## config.mk

```make
export PLATFORM = ihp-sg13g2
export DESIGN_NAME = pipe_stage_reg
export DESIGN_NICKNAME = d
export VERILOG_FILES = /design/src/rtl/pipe_stage_reg.sv
export SDC_FILE = /design/constraint.sdc
export NUM_CORES = 1
export LEC_CHECK = 0
export BUFFER_PORTS_ARGS = -buffer_cell sg13g2_buf_2
export CAP_MARGIN = 20
export CORE_ASPECT_RATIO = 1.2
export CORE_MARGIN = 20
export CORE_UTILIZATION = 55
export CTS_BUF_LIST = sg13g2_buf_16
export DETAILED_ROUTE_END_ITERATION = 12
export PLACE_DENSITY = 0.93
export SLEW_MARGIN = 15
export SYNTH_ARGS = -nofsm -noshare
export SYNTH_HDL_FRONTEND = slang
export SYNTH_SLANG_ARGS = --single-unit
```

## constraint.sdc

```tcl
create_clock -name CLK -period 1.5 [get_ports CLK]
set_clock_uncertainty 0.15 [all_clocks]
set_input_delay 0.45 -clock CLK [delete_from_list [all_inputs] [get_ports CLK]]
set_output_delay 0.45 -clock CLK [all_outputs]
set_load 0.02 [all_outputs]
```

## src/rtl/pipe_stage_reg.sv

```systemverilog
// Pipeline stage register: opaque ctrl/data bundles with a valid/ready handshake,
// flush, zero-control bubbles and an optional 2-entry skid buffer.
module pipe_stage_reg #(
  parameter int unsigned CTRL_W = 24,
  parameter int unsigned DATA_W = 192,
  parameter bit          SKID   = 1'b1
) (
  input  logic              CLK,
  input  logic              RST_N,
  input  logic              FLUSH,
  input  logic              in_valid,
  output logic              in_ready,
  input  logic [CTRL_W-1:0] in_ctrl,
  input  logic [DATA_W-1:0] in_data,
  output logic              out_valid,
  input  logic              out_ready,
  output logic [CTRL_W-1:0] out_ctrl,
  output logic [DATA_W-1:0] out_data,
  output logic [1:0]        occ
);

  logic              r_main_v;
  logic [CTRL_W-1:0] r_main_ctrl;
  logic [DATA_W-1:0] r_main_data;
  logic              r_skid_v;
  logic [CTRL_W-1:0] r_skid_ctrl;
  logic [DATA_W-1:0] r_skid_data;
  logic [1:0]        r_occ;

  logic w_in_ready;
  logic w_acc;
  logic w_xfer;
  logic w_main_v_nxt;
  logic w_skid_v_nxt;
  logic w_main_ld_in;
  logic w_main_ld_skid;
  logic w_skid_ld;
  logic [1:0] w_occ_nxt;

  // With SKID=0 the skid entry can never load: an accept into a held main is
  // impossible because in_ready already requires main to be empty or draining.
  always_comb begin
    w_in_ready     = SKID ? !r_skid_v : (!r_main_v || out_ready);
    w_acc          = in_valid && w_in_ready;
    w_xfer         = r_main_v && out_ready;
    w_main_v_nxt   = r_main_v;
    w_skid_v_nxt   = r_skid_v;
    w_main_ld_in   = 1'b0;
    w_main_ld_skid = 1'b0;
    w_skid_ld      = 1'b0;
    if (FLUSH) begin
      w_main_v_nxt = 1'b0;
      w_skid_v_nxt = 1'b0;
    end else if (r_skid_v && w_xfer) begin
      w_main_ld_skid = 1'b1;
      w_skid_v_nxt   = 1'b0;
    end else if (w_acc && (!r_main_v || w_xfer)) begin
      w_main_ld_in = 1'b1;
      w_main_v_nxt = 1'b1;
    end else if (w_acc) begin
      w_skid_ld    = 1'b1;
      w_skid_v_nxt = 1'b1;
    end else if (w_xfer) begin
      w_main_v_nxt = 1'b0;
    end
    w_occ_nxt = {1'b0, w_main_v_nxt} + {1'b0, w_skid_v_nxt};
  end

  always_ff @(posedge CLK or negedge RST_N) begin
    if (!RST_N) begin
      r_main_v    <= 1'b0;
      r_skid_v    <= 1'b0;
      r_occ       <= '0;
      r_main_ctrl <= '0;
      r_main_data <= '0;
      r_skid_ctrl <= '0;
      r_skid_data <= '0;
    end else begin
      r_main_v <= w_main_v_nxt;
      r_skid_v <= w_skid_v_nxt;
      r_occ    <= w_occ_nxt;
      if (w_main_ld_in) begin
        r_main_ctrl <= in_ctrl;
        r_main_data <= in_data;
      end else if (w_main_ld_skid) begin
        r_main_ctrl <= r_skid_ctrl;
        r_main_data <= r_skid_data;
      end
      if (w_skid_ld) begin
        r_skid_ctrl <= in_ctrl;
        r_skid_data <= in_data;
      end
    end
  end

  assign in_ready  = w_in_ready;
  assign out_valid = r_main_v;
  assign out_ctrl  = r_main_v ? r_main_ctrl : '0;
  assign out_data  = r_main_data;
  assign occ       = r_occ;

endmodule

```

Word-level counts from Yosys, hierarchy flattened
Index checks and enable logic that the tools add are counted.

Add/sub/neg operators: 1. Muxes and demuxes: 23. Reductions and logical operators: 8.

Operator list (number): 192-bit two-way mux (2); 24-bit two-way mux (3); 1-bit two-way mux (18); 1-bit logical AND (4); 1-bit by 1-bit adder with 2-bit output (1); 1-bit logical NOT (2); 2-bit nonzero test (1); 1-bit logical OR (1).

Register bits after elaboration: 436. Input bits: 221. Output and inout bits: 220. Word-level logic and storage cells: 39.

Longest topological paths before layout
Gate-level depths: netlist of the first run.

Word-level depth: 7. Mapped depth: 7. Mapped depth without buffers: 4.

Worst setup path before layout of the first run
No wires, ideal clock.

Kind: input to register. Start: in FLUSH. End: reg r_main_data[100], in the netlist out_data[100]. Arrival: 1200 ps. Required time: 1228 ps. Slack: 28 ps. Stages on the path: 7. Buffers on the path: 4. Cell sequence: buf_8 -> nor3_2 -> buf_8 -> buf_16 -> buf_16 -> mux2_1 -> mux2_1.

Cells in the longest elaborated chain, start to end: 2. Elaborated cells on any way between the ends: 4. Those cells by class: mux (3); reduce/logical (1).

RTL lines: start: declaration (line 10) `input logic FLUSH,`; 1-bit two-way mux (line 51) `if (FLUSH) begin`; 192-bit two-way mux / 2-bit nonzero test (equally long branches); end signal: assignment (line 84) `r_main_data <= in_data;`; end signal: assignment (line 87) `r_main_data <= r_skid_data;`; end: declaration (line 24) `logic [DATA_W-1:0] r_main_data;`.

Parallel ways exist; a longest one is shown, timed or not. A chain may end at the register's enable or synchronous reset.

Final worst setup path of the first run
Start: in in_valid. End: reg r_main_data[6], in the netlist out_data[6].

Cells in the longest elaborated chain, start to end: 6. Elaborated cells on any way between the ends: 7. Those cells by class: mux (4); reduce/logical (3).

RTL lines: start: declaration (line 11) `input logic in_valid,`; 1-bit logical AND (*) (line 44) `w_acc = in_valid && w_in_ready;`; 1-bit logical AND (*) (line 57) `end else if (w_acc && (!r_main_v || w_xfer)) begin`; 1-bit two-way mux (*) (line 57); 1-bit two-way mux (*) (line 54) `end else if (r_skid_v && w_xfer) begin`; 1-bit two-way mux (*) (line 51); 192-bit two-way mux / 2-bit nonzero test (equally long branches).

Mark *: on every way between the ends. The rest lies on a longest branch, timed or not.

==> flow_summary.yaml, run 1 <==
floorplan:
  taps: 0
  initial_core_util_pct: 55.6
  boundaryPins: 441
  die-height_um: 319
  die_x_um: 272
  num_rows: 73
  die-area_sq_um: 86700
  coreArea_sq_um: 64000
sta:
  rsz0062_at_grt: "yes"
  period_minus_slack_ns: 1.59
  slew_headroom_pct: 90.8
  hold_slack_ns: 0.164
  fin_setup_tns_ns: -2.33
  setup_viol: 84
  drv_fanout: 0
  layout_worst_path_cycle_share_pct: 106
  tightest_slew_ns: 0.230
  hold_violations: 0
  max_freq_mhz: 629
  drv_slew: 0
  fin_ws_ns: -0.0910
setup_path:
  cp.required_ns: 1.50
  crit_type: "in -> reg"
  reg2reg_depth: 9
  worstPathMaxFanout: 8
  cp.arrival_ns: 1.59
  crit_path_start_kind: "input port"
  rr_startpoint: "out_valid$_DFF_PN0_"
  cp-endpoint: "out_data[6]$_DFFE_PN0P_"
  critPathCaptureType: "register"
  timing.critical_path.from: "in_valid"
  reg2reg_slack_ns: -0.06
  r2r-end: "out_data[6]$_DFFE_PN0P_"
global_route:
  grt_max_degree: 9
  first_global_vias: 13617
  grt_first_pass_wirelength_um: 114000
  antenna_found_initial: 0
  grt_usage_pct: 11.5
  grt_overflow: 0
power:
  power_density_nw_per_um2: 898
  ir_drop_uv: 10900
  p_leak_uw: 1.70
  finalPower_uw: 40600
finish:
  fin_util_pct: 70.7
  fillCellCount: 2244
  fin_nets: 2107
  n_antenna_cell: 0
  fin_area_sq_um: 45200
  layout-area-overhead-vs-synth_pct: 27.1
  layout-drive-gt1-share_pct: 38.1
cts:
  cts_sinks: 436
  cts_tree: "done"
  path_clk_slew_ns: 0.03
  ctsHoldBuffers: 0
  cts-root-buf: "buf_16"
  cts_buffer_depth: 3
  htree_levels: 3
  clock_latency_ns: 0.28
  cts_inserted_buffers: 64
logic_synthesis:
  synth-warning-count: 1
  synth_seq_area_share_pct: 60.0
  synth_area_sq_um: 35600
  syn-num-nets: 1422
  syn_avg_cell_area_sq_um: 29.6
  synth_cells: 1201
  yosysUniqueCellTypes: 20
  synth_seq_cells: 436
detailed_routing:
  drtIter0Drc: 769
  drc: 0
  wire_per_inst_um: 43.3
  wl_um: 81600
  drtAntennaViolNets: 0
  vias: 12917
  dr.pass1.iters: 4
  vias_per_cell: 6.85
place:
  place_hpwl_um: 59300
  placed_area_sq_um: 41500
  place.gp.congestion: 0.593
  io_buffer_count: 440
run:
  cap_violations: 0
run_status:
  failed_checks: "setup timing"
  status: "finished, violations left"
worst_hold_path:
  hold_path.class: "reg -> reg"
[through the flow]
step                setup WS (ns)  std cells
detailed placement         -0.483       1811
global placement           -0.194       1809
floorplan                  0.0277       1201
finish                    -0.0910       1886
global route               -0.102       1886
CTS                       -0.0358       1881
[final cells by class]
| class | count | area (sq um) | share of cell area [%] |
|---|---|---|---|
| flip-flops and latches | 436 | 21400 | 47.2 |
| multi-input cells | 687 | 12200 | 26.9 |
| repair buffers | 695 | 8720 | 19.3 |
| clock buffers | 65 | 2950 | 6.52 |
| inverters | 2 | 12.7 | 0.0281 |
| clock inverters | 1 | 10.9 | 0.0241 |
[metal layers]
metal / routed length, um / share of wire [%] / GRT usage [%]
Metal2: 45000 / 55 / 30.0
Metal3: 33300 / 41 / 16.9
Metal4: 3270 / 4.0 / 0.289
Metal5: 5 / 0.0061 / 0
[critical path, stage by stage]
cell and delay, ns:
buf_2 0.07, buf_1 0.10, nor2_1 0.09, nor4_2 0.23, buf_8 0.15, buf_16 0.08, buf_16 0.07, buf_16 0.08
buf_16 0.08, mux2_1 0.20
[power by group]
group	switching [uW]	internal (uW)
sequential	1720	21100
clock	3400	6300
combinational	3650	4480
[timing repair]
item	in CTS	in global routing
pin swaps	2	2
setup buffers	5	6
gates resized for setup	35	48
endpoints found under the hold margin	0	0
endpoints found under the setup margin	69	169
[flip-flops by register name (all words and copies together), names as in the netlist]
signal       count
r_main_ctrl     24
out_valid        1
r_skid_ctrl     24
r_skid_data    192
r_skid_v         1
out_data       192
occ              2
[cell families after synthesis]
kind of cell	after synthesis	synth area share, %
AND/OR/NAND/NOR	35	0.969
multiplexers	648	33.0
AO/OA/AOI/OAI	3	0.0918
XOR/XNOR	1	0.0408
buffers and inverters	78	5.85
flip-flops	436	60.0
[cell usage after synthesis]
master / n / area (sq um)
a21oi_1: 1 / 9.07
a221oi_1: 1 / 14.5
and2_1: 24 / 218
buf_1: 2 / 14.5
buf_16: 24 / 1090
buf_2: 7 / 63.5
buf_4: 12 / 174
buf_8: 31 / 731
dfrbpq_1: 436 / 21400
inv_1: 2 / 10.9
mux2_1: 648 / 11800
nand2_1: 2 / 14.5
nand2b_2: 1 / 14.5
nor2_1: 3 / 21.8
nor2b_2: 1 / 12.7
nor3_1: 1 / 9.07
nor3_2: 2 / 32.7
nor4_2: 1 / 21.8
o21ai_1: 1 / 9.07
xor2_1: 1 / 14.5
[how the worst min path moves through the flow]
stage,from,to,cells after the start
after floorplan,r_main_ctrl[0]$_DFFE_PN0P_,r_main_ctrl[0]$_DFFE_PN0P_,1
after global placement,out_data[17]$_DFFE_PN0P_,out_data[17]$_DFFE_PN0P_,1
after detailed placement,out_data[28]$_DFFE_PN0P_,out_data[28]$_DFFE_PN0P_,1
after CTS,in_data[22],r_skid_data[22]$_DFFE_PN0P_,2
after global routing,in_data[22],r_skid_data[22]$_DFFE_PN0P_,2
final,out_data[45]$_DFFE_PN0P_,out_data[45]$_DFFE_PN0P_,1
[cell usage in the layout (no fill, tap or decap)]
cell,count
nor2_1,2
nor3_2,2
buf_2,480
buf_1,65
nand2_2,1
inv_4,1
buf_8,97
nor4_2,1
buf_16,92
buf_4,26
mux2_1,648
nand2b_2,1
xor2_1,1
a21oi_1,1
inv_1,1
nor3_1,1
nor2_2,1
and2_2,12
o21ai_1,1
nor2b_2,1
nand2_1,1
and2_1,12
dfrbpq_1,434
dfrbpq_2,2
inv_2,1
a221oi_1,1
No activity file was read; power rests on OpenSTA's default activity.
==> run 2, diff against run 1 <==
Settings changed: ABC_AREA set to 1, CORE_UTILIZATION 55 to 56.
==> run 2 against run 1 <==
The flow still finishes with violations (setup timing). Critical path depth rose by 1. Global-route usage is 3.0 points higher. Non-clock buffer count is 174 higher. Clock power rose by 2%. Worst setup slack worse by 0.038 ns. Synthesized cell count increased by 81%. Largest cell class unchanged.
==> flow_summary.yaml, run 2 <==
finish:
  final_common_cell: "nand2_1"
  layout_common_cells: "nand2_1 (868), buf_2 (497), dfrbpq_1 (434)"
  n_antenna_cell: 0
  fillCellCount: 2353
  layout-drive-gt1-share_pct: 36.5
  fin_nets: 3175
  layout-area-overhead-vs-synth_pct: 30.6
global_route:
  antenna_found_initial: 0
  grt_max_degree: 9
  grt_first_pass_wirelength_um: 153000
  first_global_vias: 19058
  grt_overflow: 0
  grt_usage_pct: 14.4
setup_path:
  worstPathMaxFanout: 8
  cp.required_ns: 1.51
  critPathCaptureType: "register"
  reg2reg_depth: 10
  crit_type: "in -> reg"
  cp.arrival_ns: 1.64
  timing.critical_path.from: "out_ready"
  rr_startpoint: "out_valid$_DFF_PN0_"
  crit_path_start_kind: "input port"
detailed_routing:
  wl_um: 113000
  drc: 0
  dr.pass1.iters: 5
  drtIter0Drc: 1971
  drtAntennaViolNets: 0
  vias_per_cell: 6.87
  wire_per_inst_um: 38.2
  vias: 20280
logic_synthesis:
  syn-num-nets: 2389
  ys.flop_type: "dfrbpq_1"
  netlist_top_cells_count: "nand2_1 (1009), dfrbpq_1 (436), nand3_1 (218), mux2_1 (216), nand2_2 (101)"
  synth_area_sq_um: 38600
  synth_seq_area_share_pct: 55.4
  yosysTopAreaCellShare_pct: 55.4
  syn_avg_cell_area_sq_um: 17.8
  ys_top_cells_by_area: "dfrbpq_1 (55%), nand2_1 (19%), mux2_1 (10%), nand3_1 (5.1%), nand2_2 (2.9%)"
  synth_seq_cells: 436
  synth-warning-count: 1
  synth_cells: 2168
  synth_most_common_cell: "nand2_1"
  yosysUniqueCellTypes: 18
  yosys.area.top_type: "dfrbpq_1"
cts:
  htree_levels: 3
  cts_sinks: 436
  cts-root-buf: "buf_16"
  cts_buffer_depth: 3
  cts_tree: "done"
  clock_latency_ns: 0.29
  cts_inserted_buffers: 64
  path_clk_slew_ns: 0.03
  ctsHoldBuffers: 0
sta:
  layout_worst_path_cycle_share_pct: 109
  max_freq_mhz: 614
  slew_headroom_pct: 89.1
  drv_fanout: 0
  setup_viol: 208
  fin_ws_ns: -0.129
  fin_setup_tns_ns: -10.13
  drv_slew: 0
  period_minus_slack_ns: 1.63
  rsz0062_at_grt: "yes"
  hold_violations: 0
  tightest_slew_ns: 0.274
run_status:
  failed_checks: "setup timing"
  status: "finished, violations left"
power:
  ir_drop_uv: 27200
  finalPower_uw: 38800
  p_leak_uw: 1.66
  power_density_nw_per_um2: 770
floorplan:
  die_x_um: 280
  die-area_sq_um: 91500
  boundaryPins: 441
  initial_core_util_pct: 56.9
  die-height_um: 327
  coreArea_sq_um: 67800
  taps: 0
  num_rows: 75
place:
  io_buffer_count: 440
  place_hpwl_um: 72700
  place.gp.congestion: 0.575
worst_hold_path:
  hp-start: "out_data[170]$_DFFE_PN0P_"
  whs_path_depth: 2
  hold_path.class: "reg -> reg"
run:
  cap_violations: 0
[run 2: cell count changes after synthesis, sizes merged, moves of 24 or more]
| cell | previous run | this run |
|---|---|---|
| inv | 2 | 31 |
| nand2 | 2 | 1110 |
| and2 | 24 | 0 |
| buf | 76 | 149 |
| nand3 | 0 | 218 |
| mux2 | 648 | 216 |
[run 2: final cells by class]
type	instances	area, sq um	area share [%]
sequential	436	21400	42.4
multi-input combinational	1552	14900	29.6
timing repair buffer	869	10900	21.6
clock buffer	65	2950	5.85
inverter	31	229	0.454
clock inverter	1	10.9	0.0216
[run 2: final timing paths]
check	endpoint	slack, ns
worst max-delay path	out_data[1]$_DFFE_PN0P_	-0.13
worst min-delay path	out_data[170]$_DFFE_PN0P_	0.14
worst max register to register	out_data[1]$_DFFE_PN0P_	-0.10
worst min register to register	out_data[170]$_DFFE_PN0P_	0.14
max in group asynchronous	r_skid_data[146]$_DFFE_PN0P_	0.21
min in group asynchronous	r_skid_data[162]$_DFFE_PN0P_	0.35
[run 2: cell families after synthesis]
family	count (synthesis)	share of synthesized area [%]
DFF	436	55.4
buffers and inverters	180	7.25
and+or+nand+nor	1333	27.1
muxes	216	10.2
AOI/OAI and AO/OA	3	0.0706
[run 2: power by group]
part | switching, uW | internal (uW) | total, uW
clock | 3560 | 6310 | 9870
combinational | 4040 | 3360 | 7400
sequential | 1480 | 20000 | 21500
total | 9080 | 29700 | 38800
[run 2: routing by layer]
layer	GRT usage (%)	vias up	wire, um
Metal1	-	8875	-
Metal2	38.3	9753	57300
Metal5	0	-	172
Metal4	3.13	22	14800
Metal3	18.6	1630	40700
[run 2: critical path, stage by stage]
cell     delay, ns
buf_2         0.07
nand3_1       0.14
buf_1         0.14
nand2_2       0.05
inv_2         0.05
nor2_2        0.16
inv_4         0.13
buf_4         0.14
buf_1         0.13
nand2_1       0.09
nand2_2       0.09
[run 2: repair_timing]
action / in CTS / in global routing
pin swaps: 8 / 37
setup buffers: 22 / 15
endpoints found under the setup margin: 425 / 321
resized for setup: 135 / 217
[run 2: through the flow]
step / std cells / util, % / cell area (sq um) / hold slack (ns) / setup slack, ns
global route: 2954 / 74.3 / 50400 / 0.149 / -0.150
detailed placement: 2853 / 66.3 / 45000 / 0.132 / -0.449
global placement: 2844 / 66.2 / 44900 / 0.129 / -0.245
CTS: 2939 / 72.3 / 49000 / 0.140 / -0.0485
floorplan: 2168 / - / 38600 / 0.121 / 0.0616
finish: 2954 / 74.3 / 50400 / 0.141 / -0.129
==> run 3, diff against run 2 <==
Settings changed: CELL_PAD_IN_SITES_DETAIL_PLACEMENT set to 0, CELL_PAD_IN_SITES_GLOBAL_PLACEMENT set to 1, CORE_UTILIZATION 56 to 45.
==> run 3 against run 2 <==
The flow now finishes without violations. Global-route usage is 4.5 points lower. Critical path depth is 6 lower. Clock-buffer cell count stayed put. Critical endpoint is now out_ctrl[15]. Utilization is 17 points lower. Worst hold slack worse by 0.0023 ns. Via count is 18% lower. Largest power group unchanged.
==> flow_summary.yaml, run 3 (synthesis results as in run 2) <==
detailed_routing:
  wl_metal4_um: 1370
  vias: 16671
  drtAntennaViolNets: 0
  vias_per_cell: 5.74
  wirelength_metal2_um: 43500
  wl_um: 87100
  wire_per_inst_um: 30.0
  drtIter0Drc: 788
  drc: 0
  dr.pass1.iters: 5
  wl_metal3_um: 42200
global_route:
  grt-busiest-layer: "Metal2"
  grt_overflow: 0
  metal3_usage_pct: 17.4
  antenna_found_initial: 0
  grt_first_pass_wirelength_um: 129000
  grt_usage_pct: 9.94
  use_metal4_pct: 0.0608
  use_metal2_pct: 22.7
  grt_max_degree: 9
  first_global_vias: 17766
run_status:
  status: "completed"
finish:
  stdcell_count: 2904
  final_common_cell: "nand2_1"
  layout-drive-gt1-share_pct: 30.9
  fillCellCount: 4340
  fin_nets: 3125
  n_antenna_cell: 0
  layout_common_cells: "nand2_1 (998), buf_2 (505), dfrbpq_1 (435)"
  layout-area-overhead-vs-synth_pct: 26.5
power:
  seqPwrFrac_pct: 56.9
  power_density_nw_per_um2: 768
  netSwitchingFraction_pct: 21.3
  p_int_uw: 29500
  p_clk_share_pct: 25.8
  finalPower_uw: 37400
  power_switching_uw: 7960
  p_leak_uw: 2.67
  p_comb_share_pct: 17.2
  ir_drop_uv: 32800
cts:
  cts_buffer_depth: 3
  clock_latency_ns: 0.29
  path_clk_slew_ns: 0.02
  cts_inserted_buffers: 64
  cts-root-buf: "buf_16"
  cts_sinks: 436
  ctsHoldBuffers: 0
  htree_levels: 3
  cts_tree: "done"
sta:
  rsz0062_at_grt: "yes"
  period_minus_slack_ns: 1.48
  drv_slew: 0
  setup_viol: 0
  drv_fanout: 0
  tightest_slew_ns: 0.251
  hold_violations: 0
  max_freq_mhz: 676
  layout_worst_path_cycle_share_pct: 98.6
  slew_headroom_pct: 90.0
setup_path:
  reg2reg_depth: 11
  timing.critical_path.from: "out_valid$_DFF_PN0_"
  reg2reg_slack_ns: 0.08
  worstPathMaxFanout: 6
  crit_path_start_kind: "register"
  cp.arrival_ns: 0.88
  crit_type: "reg -> out"
  critPathCaptureType: "primary output"
  rr_startpoint: "r_skid_v$_DFF_PN0_"
  cp-endpoint: "out_ctrl[15]"
  r2r-end: "out_data[8]$_DFFE_PN0P_"
  cp.required_ns: 0.90
floorplan:
  boundaryPins: 441
  die-area_sq_um: 111000
  die-height_um: 361
  initial_core_util_pct: 45.5
  num_rows: 84
  coreArea_sq_um: 84700
  die_x_um: 307
  taps: 0
run:
  cap_violations: 0
place:
  io_buffer_count: 440
  place.gp.congestion: 0.585
  place_inst: 2836
  place_hpwl_um: 70100
worst_hold_path:
  hold_path.class: "reg -> reg"
[run 3: per-layer routing]
metal   up-vias  part of all wire, %
Metal1     8762                    -
Metal2     7635                   50
Metal3      274                   48
Metal4        0                  1.6
Metal5        -                    0
[run 3: layout make-up]
type | count | area (sq um) | share of cell area (%)
Sequential cell | 436 | 21400 | 43.8
Inverter | 31 | 203 | 0.417
Timing Repair Buffer | 819 | 9810 | 20.1
Clock inverter | 1 | 10.9 | 0.0223
Clock buffer | 65 | 2950 | 6.05
Multi-Input combinational cell | 1552 | 14400 | 29.6
[run 3: per-stage QoR]
step           hold slack, ns  setup TNS, ns  setup WS [ns]  util, %  area, sq um
3_3_place_gp            0.131         -73.21         -0.261     53.5        45300
5_1_grt                 0.154          -1.03        -0.0736     57.6        48800
4_1_cts                 0.143         -0.136        -0.0234     57.2        48500
6_report                0.139              0         0.0209     57.6        48800
3_5_place_dp            0.134         -78.67         -0.335     53.6        45400
2_1_floorplan           0.121              0         0.0616        -        38600
[run 3: timing repair]
item | in CTS | in global routing
resized for setup | 21 | 45
endpoints found under the setup margin | 32 | 141
setup buffers | 0 | 2
pin swaps | 0 | 3
gates cloned | 0 | 0
[run 3: worst max-delay path: stages (launching register included)]
cell and delay (ns):
dfrbpq_2 0.20, buf_8 0.08, buf_4 0.10, nand2_1 0.07, inv_2 0.05, buf_8 0.08
[run 3: how the worst min path moves through the flow]
stage / cells past startpoint / start / slack (ns) / to
6_report: 2 / out_data[116]$_DFFE_PN0P_ / 0.14 / out_data[116]$_DFFE_PN0P_
5_1_grt: 2 / in_data[157] / 0.15 / r_skid_data[157]$_DFFE_PN0P_
4_1_cts: 2 / out_data[171]$_DFFE_PN0P_ / 0.14 / out_data[171]$_DFFE_PN0P_
3_5_place_dp: 2 / out_data[71]$_DFFE_PN0P_ / 0.13 / out_data[71]$_DFFE_PN0P_
3_3_place_gp: 2 / out_data[67]$_DFFE_PN0P_ / 0.13 / out_data[67]$_DFFE_PN0P_
2_1_floorplan: 2 / r_main_ctrl[0]$_DFFE_PN0P_ / 0.12 / r_main_ctrl[0]$_DFFE_PN0P_
[run 3: power by group through the flow]
stage / clock, uW / combinational (uW) / sequential [uW]
final: 9670 / 6460 / 21300
after global routing: 10100 / 7050 / 21500
after CTS: 9740 / 6450 / 21300
after detailed placement: 0 / 6390 / 21400
after global placement: 0 / 6220 / 21300
after floorplan: 0 / 2980 / 21800
